### config.mk
export PLATFORM = ihp-sg13g2
export DESIGN_NAME = sram_controller
export DESIGN_NICKNAME = d
export VERILOG_FILES = /design/src/rtl/sram_controller.sv
export SDC_FILE = /design/constraint.sdc
export NUM_CORES = 1
export LEC_CHECK = 0
export ABC_AREA = 1
export ABC_CLOCK_PERIOD_IN_PS = 2770
export BUFFER_PORTS_ARGS = -buffer_cell sg13g2_buf_2
export CORE_ASPECT_RATIO = 0.75
export CORE_MARGIN = 20
export CORE_UTILIZATION = 27
export DETAILED_ROUTE_END_ITERATION = 10
export GPL_TIMING_DRIVEN = 0
export HOLD_SLACK_MARGIN = 0.06
export PLACE_DENSITY = 0.54
export SYNTH_ARGS = -nofsm -noshare
export SYNTH_HDL_FRONTEND = slang
export SYNTH_SLANG_ARGS = --single-unit
### constraint.sdc
create_clock -name clk -period 2.77 [get_ports clk]
set_input_delay 0 -clock clk [delete_from_list [all_inputs] [get_ports clk]]
set_output_delay 0 -clock clk [all_outputs]
set_load 0.02 [all_outputs]
### src/rtl/sram_controller.sv
// sram_controller: memory-stage responder that splits each 32-bit word access
// into two sequential halfword accesses (low, then high) of an external 16-bit
// asynchronous SRAM. ready is held low while an access is in flight.
// Optional macro SRAM_ADDR_CHECK_EN: reject out-of-range or misaligned requests
// (no SRAM strobe, addr_err=1 in DONE). Without it, addr_err is tied to 0 and
// the word index wraps modulo the SRAM size.
module sram_controller #(
  parameter logic [31:0] BASE_ADDR   = 32'd1024,
  parameter int          SRAM_ADDR_W = 18,
  parameter int          WAIT_CYCLES = 1
) (
  input  logic                   clk,
  input  logic                   rst,
  input  logic                   wr_en,
  input  logic                   rd_en,
  input  logic [31:0]            address,
  input  logic [31:0]            write_data,
  output logic [31:0]            read_data,
  output logic                   ready,
  output logic [SRAM_ADDR_W-1:0] sram_addr,
  output logic [15:0]            sram_dq_out,
  input  logic [15:0]            sram_dq_in,
  output logic                   sram_dq_oe,
  output logic                   sram_we_n,
  output logic                   addr_err
);

  localparam int IDX_W = SRAM_ADDR_W - 1;
  localparam int CNT_W = (WAIT_CYCLES > 0) ? $clog2(WAIT_CYCLES + 1) : 1;
  localparam logic [CNT_W-1:0] LAST_CNT = CNT_W'(WAIT_CYCLES);

  localparam logic [1:0] S_IDLE = 2'd0;
  localparam logic [1:0] S_LOW  = 2'd1;
  localparam logic [1:0] S_HIGH = 2'd2;
  localparam logic [1:0] S_DONE = 2'd3;

  logic [1:0]             r_state;
  logic [CNT_W-1:0]       r_cnt;
  logic                   r_wr;
  logic [IDX_W-1:0]       r_idx;
  logic [15:0]            r_wdata_hi;
  logic [31:0]            r_rdata;
  logic [SRAM_ADDR_W-1:0] r_sram_addr;
  logic [15:0]            r_dq_out;
  logic                   r_dq_oe;
  logic                   r_we_n;

  logic [31:0]      w_offset;
  logic [IDX_W-1:0] w_idx;
  logic             w_req;
  logic             w_last;
  logic             w_reject;
  logic             w_unused_bits;

  // Word index is the byte offset from BASE_ADDR, truncated so accesses wrap.
  assign w_offset      = address - BASE_ADDR;
  assign w_idx         = w_offset[IDX_W+1:2];
  assign w_req         = rd_en | wr_en;
  assign w_last        = (r_cnt == LAST_CNT);
  assign w_unused_bits = ^{w_offset[31:IDX_W+2], w_offset[1:0]};

  assign ready       = ~w_req | (r_state == S_DONE);
  assign read_data   = r_rdata;
  assign sram_addr   = r_sram_addr;
  assign sram_dq_out = r_dq_out;
  assign sram_dq_oe  = r_dq_oe;
  assign sram_we_n   = r_we_n;

`ifdef SRAM_ADDR_CHECK_EN
  logic r_err;

  assign w_reject = (address < BASE_ADDR) | (address[1:0] != 2'b00) |
                    (|w_offset[31:IDX_W+2]);
  assign addr_err = r_err;

  // Error flag is raised for exactly the DONE cycle of a rejected request.
  always_ff @(posedge clk or negedge rst) begin
    if (!rst)                                       r_err <= 1'b0;
    else if (r_state == S_IDLE && w_req && w_reject) r_err <= 1'b1;
    else if (r_state == S_DONE)                      r_err <= 1'b0;
  end
`else
  assign w_reject = 1'b0;
  assign addr_err = 1'b0;
`endif

  // Main FSM; SRAM pins are registered and updated on the edge that enters each
  // phase so they are stable for the whole phase.
  always_ff @(posedge clk or negedge rst) begin
    if (!rst) begin
      r_state     <= S_IDLE;
      r_cnt       <= '0;
      r_wr        <= 1'b0;
      r_idx       <= '0;
      r_wdata_hi  <= '0;
      r_rdata     <= '0;
      r_sram_addr <= '0;
      r_dq_out    <= '0;
      r_dq_oe     <= 1'b0;
      r_we_n      <= 1'b1;
    end else begin
      case (r_state)
        S_IDLE: begin
          if (w_req) begin
            r_cnt <= '0;
            if (w_reject) begin
              r_state <= S_DONE;
            end else begin
              r_state     <= S_LOW;
              r_wr        <= wr_en;
              r_idx       <= w_idx;
              r_wdata_hi  <= write_data[31:16];
              r_sram_addr <= {w_idx, 1'b0};
              r_dq_out    <= write_data[15:0];
              r_dq_oe     <= wr_en;
              r_we_n      <= ~wr_en;
            end
          end
        end
        S_LOW: begin
          if (w_last) begin
            r_cnt       <= '0;
            r_state     <= S_HIGH;
            r_sram_addr <= {r_idx, 1'b1};
            r_dq_out    <= r_wdata_hi;
            if (!r_wr) r_rdata[15:0] <= sram_dq_in;
          end else begin
            r_cnt <= r_cnt + 1'b1;
          end
        end
        S_HIGH: begin
          if (w_last) begin
            r_cnt   <= '0;
            r_state <= S_DONE;
            r_dq_oe <= 1'b0;
            r_we_n  <= 1'b1;
            if (!r_wr) r_rdata[31:16] <= sram_dq_in;
          end else begin
            r_cnt <= r_cnt + 1'b1;
          end
        end
        default: begin
          r_state <= S_IDLE;
        end
      endcase
    end
  end

endmodule

# Word level (Yosys, flattened, before mapping)
# Index checks and enable logic that the tools add are counted.
classes:
  n_eq_ne: 6
  n_addsub: 2
  n_reduce_logical: 12
  n_bitwise: 5
  muxes: 19
op_table:
  columns: ["operator", "n"]
  rows:
  - ["18-bit 2-to-1 mux", 2]
  - ["18-bit case mux with 2 select lines", 1]
  - ["16-bit 2-to-1 mux", 2]
  - ["16-bit case mux with 2 select lines", 1]
  - ["19-bit by 11-bit subtractor with 19-bit output, second input constant", 1]
  - ["3-bit AND reduction", 5]
  - ["1-bit 2-to-1 mux", 6]
  - ["2-bit 2-to-1 mux", 3]
  - ["2-bit inequality test, second input constant", 3]
  - ["1-bit case mux with 2 select lines", 3]
  - ["2-bit case mux with 3 select lines", 1]
  - ["2-bit nonzero test", 3]
  - ["2-bit equality test, second input constant", 2]
  - ["2-bit AND reduction", 2]
  - ["1-bit NOT", 3]
  - ["2-bit by 1-bit equality test with 1-bit output, second input constant", 1]
  - ["2-bit zero test", 1]
  - ["1-bit OR", 2]
  - ["2-bit OR reduction", 1]
  - ["1-bit adder, second input constant", 1]
word_totals:
  wordCells: 55
  inputBits: 84
  ff_bits: 105
  out_inout_bits: 70

# Logic depth before layout (Yosys ltp)
# Gate-level depths: netlist of run 1.
logic_depth:
  word_depth: 4
  ltp_mapped: 10
  ltp_nobuf: 8

# Worst setup path before layout of run 1
# Ideal clock, no wire load.
synth_path:
  path_kind: "reg-to-reg"
  startpoint: "register r_state[0]"
  endpoint: "register r_dq_out[10], in the netlist sram_dq_out[10]"
  setup_ns: 0.127
  path_buffers: 3
  period_less_slack_ns: 0.976
  required_ns: 2.643
  path_slack_ns: 1.794
  stages_incl_launch_ff: 11
  t_arrival_ns: 0.849
  cell_sequence: "dfrbpq_1 -> inv_1 -> nor2_1 -> buf_2 -> inv_2 -> nor2b_2 -> nor2_2 -> buf_4 -> buf_2 -> nand2_1 -> o21ai_1"
synth_via:
  elab_chain_cells: 3
  word_cells_on_any_way: 7
  classes_between: "3 x eq/ne; 1 x mux; 3 x reduce/logical"
synth_lines:
  columns: ["element", "line", "rtl"]
  rows:
  - ["from (decl)", "37", "logic [1:0] r_state;"]
  - ["from (signal assigned)", "91", "r_state <= S_IDLE;"]
  - ["from (signal assigned)", "107", "r_state <= S_DONE;"]
  - ["from (signal assigned)", "109", "r_state <= S_LOW;"]
  - ["2-bit by 1-bit equality test with 1-bit output / 2-bit zero test (equally long branches)", "102", "case (r_state)"]
  - ["2-bit inequality test (no source line) / 2-bit nonzero test (equally long branches)", null, null]
  - ["3-bit AND reduction (no source line)", null, null]
  - ["to (signal assigned)", "114", "r_dq_out <= write_data[15:0];"]
  - ["to (signal assigned)", "125", "r_dq_out <= r_wdata_hi;"]
  - ["to (decl)", "44", "logic [15:0] r_dq_out;"]
# Several ways; a longest one is shown, not always the timed one.
# A chain may end at the register's enable or synchronous reset.

# Final worst setup path of run 1
layout_path:
  startpoint: "register r_state[1]"
  endpoint: "register r_sram_addr[14], in the netlist sram_addr[14]"
layout_via:
  elab_chain_cells: 3
  word_cells_on_any_way: 7
  classes_between: "3 x eq/ne; 1 x mux; 3 x reduce/logical"
layout_lines:
  columns: ["element", "line", "rtl"]
  rows:
  - ["2-bit by 1-bit equality test with 1-bit output / 2-bit zero test (equally long branches)", "102", null]
  - ["2-bit inequality test (no source line) / 2-bit nonzero test (equally long branches)", null, null]
  - ["3-bit AND reduction (no source line)", null, null]
  - ["to (signal assigned)", "113", "r_sram_addr <= {w_idx, 1'b0};"]
  - ["to (signal assigned)", "124", "r_sram_addr <= {r_idx, 1'b1};"]
  - ["to (decl)", "43", "logic [SRAM_ADDR_W-1:0] r_sram_addr;"]
# Several ways; a longest one is shown, not always the timed one.

==> flow_summary.ini, run 1 <==
[route]
wl_metal2_um = 12110
vias_per_cell = 5.413
route.detailed.drc = 0
first_pass_iters = 4
drt_iter0_markers = 164
num_vias = 4098
ant_nets = 0
dr_wl_metal3_um = 9378
post_drt_wl_per_cell_um = 28.81
routed-wl-metal4_um = 324
wl_um = 21810

[cts]
root_buffer = buf_8
postCtsResizedCells = 0
cts_buffers = 17
cts_setup_buffers = 0
cts_tree = done
clkSinkCount = 105
cts.clk_slew.worst_paths_ns = 0.03
h-tree-depth = 4
clk_path_buf_depth = 2
clock_latency_ns = 0.30

[outcome]
violations = max-fanout violations
outcome = finished, violations left

[place]
post-place-ws_ns = 0.6721
place.gp.congestion = 0.5115
dp_hpwl_um = 17250
port-buffer-count = 137

[timing]
max_freq_mhz = 492.1
drv_fanout = 1
layout_setup_ws_ns = 0.7379
fin_tns_setup_ns = 0
drv_slew = 0
worst_pin_slew_ns = 0.2954
rsz0062_at_grt = false
final_hold_viol_count = 0
clock_skew_ns = 0.005462
setup_viol = 0
maxSlewHeadroom = 0.8822
fin_crit_ns = 2.032
period_share = 0.7336
holdWs_ns = 0.07939

[worst_setup_path]
crit_slowest_cell = buf_1
cp-end-kind = flop
cp_data_arrival_time_ns = 2.20
crit_fanout = 8
crit_chain = nor2_1 > nand2_1 > buf_4 > buf_1 > inv_4 > buf_1 > nor2_2 > buf_4 > buf_1 > buf_4 > buf_1 > a22oi_1
required_ns = 2.94
start_kind = flop
crit_buf_inv = 8
worst_path_largest_cell_delay_ns = 0.24
cp_top_family = buffers and inverters
cpMostUsedCell = buf_1
crit_type = reg2reg

[synth]
ys_seq_area_frac = 0.6241
ys_dominant_reg_cell = dfrbpq_1
syn_area_sq_um = 8243
synth.area.top_cells = dfrbpq_1 (62%), o21ai_1 (9.9%), nand2_1 (8.6%)
avgSynthCellArea_sq_um = 17.07
ys_seq_elements = 105
synth_top_area_cell = dfrbpq_1
yosys.cell_types.count = 26
yosysWarnings = 1
yosysTopAreaCellShare = 0.6241
synthCells = 483
synthesis.nets = 567

[die]
std_cell_rows = 39
coreArea_sq_um = 29650
io_pins = 154
die-area_sq_um = 46250
floorplan.initialDensity = 0.2780
nWellTaps = 0
die_w_um = 241.8
die_height_um = 191.3

[cells_and_area]
finalNetCount = 836
diodes = 0
synthToLayoutAreaGrowth_pct = 42.17
drive_gt1_frac = 0.2272

[min_path]
hp-class = in2reg

[global_route]
grt_pass1_wl_um = 32840
grt_start_max_net_pins = 17
grt_pass1_vias = 4547
track_usage = 0.06375
grt_overflow = 0
antenna_found_initial = 0

[power]
internal_power_mw = 4.782
p_sw_frac = 0.2917
p_sw_mw = 1.970
p_per_area_nw_per_um2 = 576.3
pwr-share-clk = 0.196
p_seq_frac = 0.491
p_total_mw = 6.753
power.share.combinational = 0.313
p_leak_nw = 1203
ir_drop_uv = 6901

[job]
cap_violations = 0
timing repair:
| item | CTS | global route |
|---|---|---|
| endpoints found under the setup margin | 0 | 0 |
| hold buffers | 68 | 1 |
| hold endpoints to repair | 101 | 2 |
synthesized netlist by cell type, types with 2 or more instances:
cell      count
a21oi_1      36
xnor2_1       5
o21ai_1      90
a22oi_1       6
nor2_1       31
or2_1         2
buf_1        18
inv_1        59
nand2_1      98
nand3_1       4
buf_4         5
mux2_1        6
nor2_2        2
buf_2         5
dfrbpq_1    105
cells by family after synthesis:
logic type	Yosys count	share of synthesized area
xor+xnor	5	0.008805
simple gates	143	0.1312
flops	105	0.6241
mux	7	0.01563
buf+inv	89	0.07132
other cells	1	0.0008805
compound gates	133	0.1481
cells in the final DEF, fill, tap and decap left out, types with 4 or more instances in the layout:
master / synthesis / final
buf_2: 5 / 142
dfrbpq_1: 105 / 105
inv_1: 59 / 66
mux2_1: 6 / 6
dlygate4sd3_1: 0 / 69
buf_4: 5 / 5
a21oi_1: 36 / 36
buf_16: 0 / 16
nand2_1: 98 / 98
xnor2_1: 5 / 5
nor2_1: 31 / 31
buf_1: 18 / 62
nand3_1: 4 / 4
a22oi_1: 6 / 6
o21ai_1: 90 / 90
stage by stage:
step                cell area (sq um)  cells    util
floorplan                        8243    483       -
global placement                 9486    620  0.3199
detailed placement               9805    664  0.3307
CTS                             11700    756  0.3947
global route                    11720    757  0.3953
finish                          11720    757  0.3953
worst min-delay path: stages:
cell and delay [ns]:
buf_2 0.05, or2_1 0.07, nand2_1 0.05, buf_4 0.08
nand3_1 0.04, o21ai_1 0.04
final timing paths:
| check | startpoint | to | slack, ns | cells after the start |
|---|---|---|---|---|
| worst max-delay path | r_state[1] | sram_addr[14] | 0.74 | 12 |
| worst min-delay path | rd_en | r_cnt | 0.08 | 6 |
| worst max register to register | r_state[1] | sram_addr[14] | 0.74 | 12 |
| worst min register to register | sram_dq_out[11] | sram_dq_out[11] | 0.29 | 2 |
| max in group asynchronous | rst | r_wdata_hi[10] | 1.59 | 6 |
| min in group asynchronous | rst | read_data[31] | 0.45 | 3 |
power by group through the flow:
stage                     logic, mW  clock network (mW)  registers [mW]
after CTS                      2.16                1.35            3.32
final                          2.11                1.32            3.32
after detailed placement       2.10                   0            3.33
after global routing           2.37                1.41            3.37
after floorplan               0.907                   0            3.56
after global placement         1.94                   0            3.32
area by class of cell:
type / count / area, sq um
clock buffer: 17 / 749.3
multi-input combinational: 288 / 2504
clock inverter: 7 / 38.10
timing repair buffer: 250 / 2689
inverter: 61 / 339.3
fill: 1851 / 17930
buffer: 28 / 248.6
tie: 1 / 7.258
sequential: 105 / 5144
sequential cells by signal, summed over array words and instances, names as in the netlist:
name         cells
r_wdata_hi      16
r_idx           17
sram_dq_out     16
sram_dq_oe       1
r_state          2
sram_we_n        1
read_data       32
r_wr             1
r_cnt            1
sram_addr       18
metal layers:
layer	vias to the layer above	share of wire	global-route usage
Metal3	44	0.43	0.1016
Metal1	2171	-	-
Metal2	1883	0.56	0.1584
Metal5	-	0	0
Metal4	0	0.015	0.001526
(Power assumes the default switching activity.)
==> run 2: changes to the inputs <==
--- a/config.mk
+++ b/config.mk
@@ -6,7 +6,7 @@
 export NUM_CORES = 1
 export LEC_CHECK = 0
 export ABC_AREA = 1
-export ABC_CLOCK_PERIOD_IN_PS = 2770
+export ABC_CLOCK_PERIOD_IN_PS = 1940
 export BUFFER_PORTS_ARGS = -buffer_cell sg13g2_buf_2
 export CORE_ASPECT_RATIO = 0.75
 export CORE_MARGIN = 20
==> constraint.sdc (replaced) <==
create_clock -name clk -period 1.94 [get_ports clk]
set_input_delay 0 -clock clk [delete_from_list [all_inputs] [get_ports clk]]
set_output_delay 0 -clock clk [all_outputs]
set_load 0.02 [all_outputs]
==> run 2 against run 1 <==
The run still ends with max-fanout violations unresolved. Critical endpoint is now sram_dq_out[5]. Largest cell class unchanged. Largest power group unchanged. Global-route usage about the same. Worst hold slack improved by 0.0020 ns. Power up 43%. Worst setup slack lost 0.47 ns. Via count up 0.54%. Sequential power increased by 43%. Combinational power up 44%.
==> flow_summary.ini, run 2 (same netlist as run 1, synthesis figures left out) <==
[outcome]
outcome = finished, violations left
violations = max-fanout violations

[worst_setup_path]
r2r-start = r_state[1]
cp-end-kind = flop
start_kind = flop
required_ns = 2.11
cp_top_family = buffers and inverters
ff2ff_path_depth = 13
crit_chain = nor2_1 > nand2_1 > buf_4 > buf_2 > inv_4 > buf_2 > nor2_2 > buf_4 > buf_2 > buf_2 > buf_1 > nand2_1 > o21ai_1
cp_data_arrival_time_ns = 1.84
startpoint = r_state[1]
r2r-end = sram_dq_out[5]
worst_path_largest_cell_delay_ns = 0.20
crit_buf_inv = 8
crit_slowest_cell = dfrbpq_1
rrSetupSlack_ns = 0.27
crit_type = reg2reg
cpMostUsedCell = buf_2
crit_fanout = 8

[route]
ant_nets = 0
post_drt_wl_per_cell_um = 28.77
route.detailed.drc = 0
num_vias = 4120
wl_um = 21780
first_pass_iters = 4
drt_iter0_markers = 163
vias_per_cell = 5.443

[power]
p_sw_frac = 0.2921
p_leak_nw = 1202
pwr-share-clk = 0.196
p_sw_mw = 2.826
p_per_area_nw_per_um2 = 824.5
p_seq_frac = 0.490
ir_drop_uv = 10440
internal_power_mw = 6.846
power.share.combinational = 0.315

[timing]
rsz0062_at_grt = false
drv_slew = 0
period_share = 0.8629
setup_viol = 0
worst_pin_slew_ns = 0.2885
final_hold_viol_count = 0
maxSlewHeadroom = 0.8849
layout_setup_ws_ns = 0.2660
clock_skew_ns = 0.005325
max_freq_mhz = 597.4
fin_crit_ns = 1.674
drv_fanout = 1

[die]
die_w_um = 241.8
std_cell_rows = 39
nWellTaps = 0
die_height_um = 191.3
io_pins = 154
floorplan.initialDensity = 0.2780
die-area_sq_um = 46250
coreArea_sq_um = 29650

[global_route]
grt_pass1_wl_um = 32820
grt_overflow = 0
grt_start_max_net_pins = 17
track_usage = 0.06373
antenna_found_initial = 0
grt_pass1_vias = 4549

[cts]
cts.clk_slew.worst_paths_ns = 0.03
clk_path_buf_depth = 2
cts_tree = done
root_buffer = buf_8
cts_buffers = 17
cts_setup_buffers = 0
clkSinkCount = 105
clock_latency_ns = 0.30
h-tree-depth = 4

[place]
dp_cells = 664
place.gp.congestion = 0.5115
post-place-ws_ns = -0.1579
dp_hpwl_um = 17250
port-buffer-count = 137

[min_path]
hold_path_startpoint = rd_en
hp-class = in2reg
hold_depth = 6
min_to = r_cnt

[cells_and_area]
largest_reg_flops = 32
final_cells = 757
finalNetCount = 836
fillers = 1853
layout_common_cells = buf_2 (149), dfrbpq_1 (105), nand2_1 (98)
diodes = 0
final_common_cell = buf_2
drive_gt1_frac = 0.2365
synthToLayoutAreaGrowth_pct = 42.33

[job]
cap_violations = 0
-- run 2: cell count changes in the layout (fill, tap and decap cells not counted) --
cell   change
buf_1      -7
buf_2      +7
-- run 2: layout make-up --
class	instances	area (sq um)	share of cell area
Buffer	28	248.6	0.02119
Timing Repair Buffer	250	2702	0.2303
Inverter	61	339.3	0.02892
Multi-Input combinational cell	288	2504	0.2134
Clock buffer	17	749.3	0.06387
Sequential cell	105	5144	0.4384
Tie cell	1	7.258	0.0006186
Clock inverter	7	38.10	0.003248
-- run 2: worst max-delay path by stage --
stage / end / slack [ns] / depth (start not counted)
after global placement: r_wdata_hi[2] / 0.37 / 1
final: sram_dq_out[5] / 0.27 / 13
after floorplan: sram_dq_out[10] / 0.96 / 10
after CTS: sram_dq_out[1] / 0.01 / 12
after detailed placement: sram_addr[12] / -0.16 / 12
after global routing: sram_dq_out[5] / 0.06 / 13
-- run 2: layer usage --
| metal | GRT usage | wire (um) | vias up |
|---|---|---|---|
| Metal1 | - | - | 2172 |
| Metal5 | 0 | 2 | - |
| Metal2 | 0.1583 | 12170 | 1901 |
| Metal3 | 0.1016 | 9371 | 45 |
| Metal4 | 0.001526 | 232 | 2 |
-- run 2: power groups by stage --
stage / sequential, mW / combinational (mW) / clock [mW]
after floorplan: 5.09 / 1.29 / 0
after CTS: 4.74 / 3.09 / 1.93
after detailed placement: 4.76 / 2.99 / 0
after global routing: 4.81 / 3.40 / 2.01
after global placement: 4.74 / 2.76 / 0
final: 4.74 / 3.04 / 1.89
-- run 2: timing repair --
action | CTS | global route
resized for setup | 3 | 4
hold endpoints to repair | 101 | 2
hold buffers | 68 | 1
endpoints found under the setup margin | 26 | 26
-- run 2: tightest hold or removal path: stages --
cell,delay (ns)
buf_2,0.05
or2_1,0.07
nand2_1,0.05
buf_4,0.08
nand3_1,0.04
o21ai_1,0.04
-- run 2: per-stage QoR --
stage / power (mW) / TNS [ns] / area (sq um) / util / hold WS, ns
2_1_floorplan: 6.382 / 0 / 8243 / - / 0.08147
3_3_place_gp: 7.505 / 0 / 9486 / 0.3199 / 0.1769
3_5_place_dp: 7.754 / -3.128 / 9805 / 0.3307 / 0.1786
4_1_cts: 9.765 / 0 / 11710 / 0.3949 / 0.06640
5_1_grt: 10.23 / 0 / 11730 / 0.3957 / 0.09479
6_report: 9.673 / 0 / 11730 / 0.3957 / 0.08134
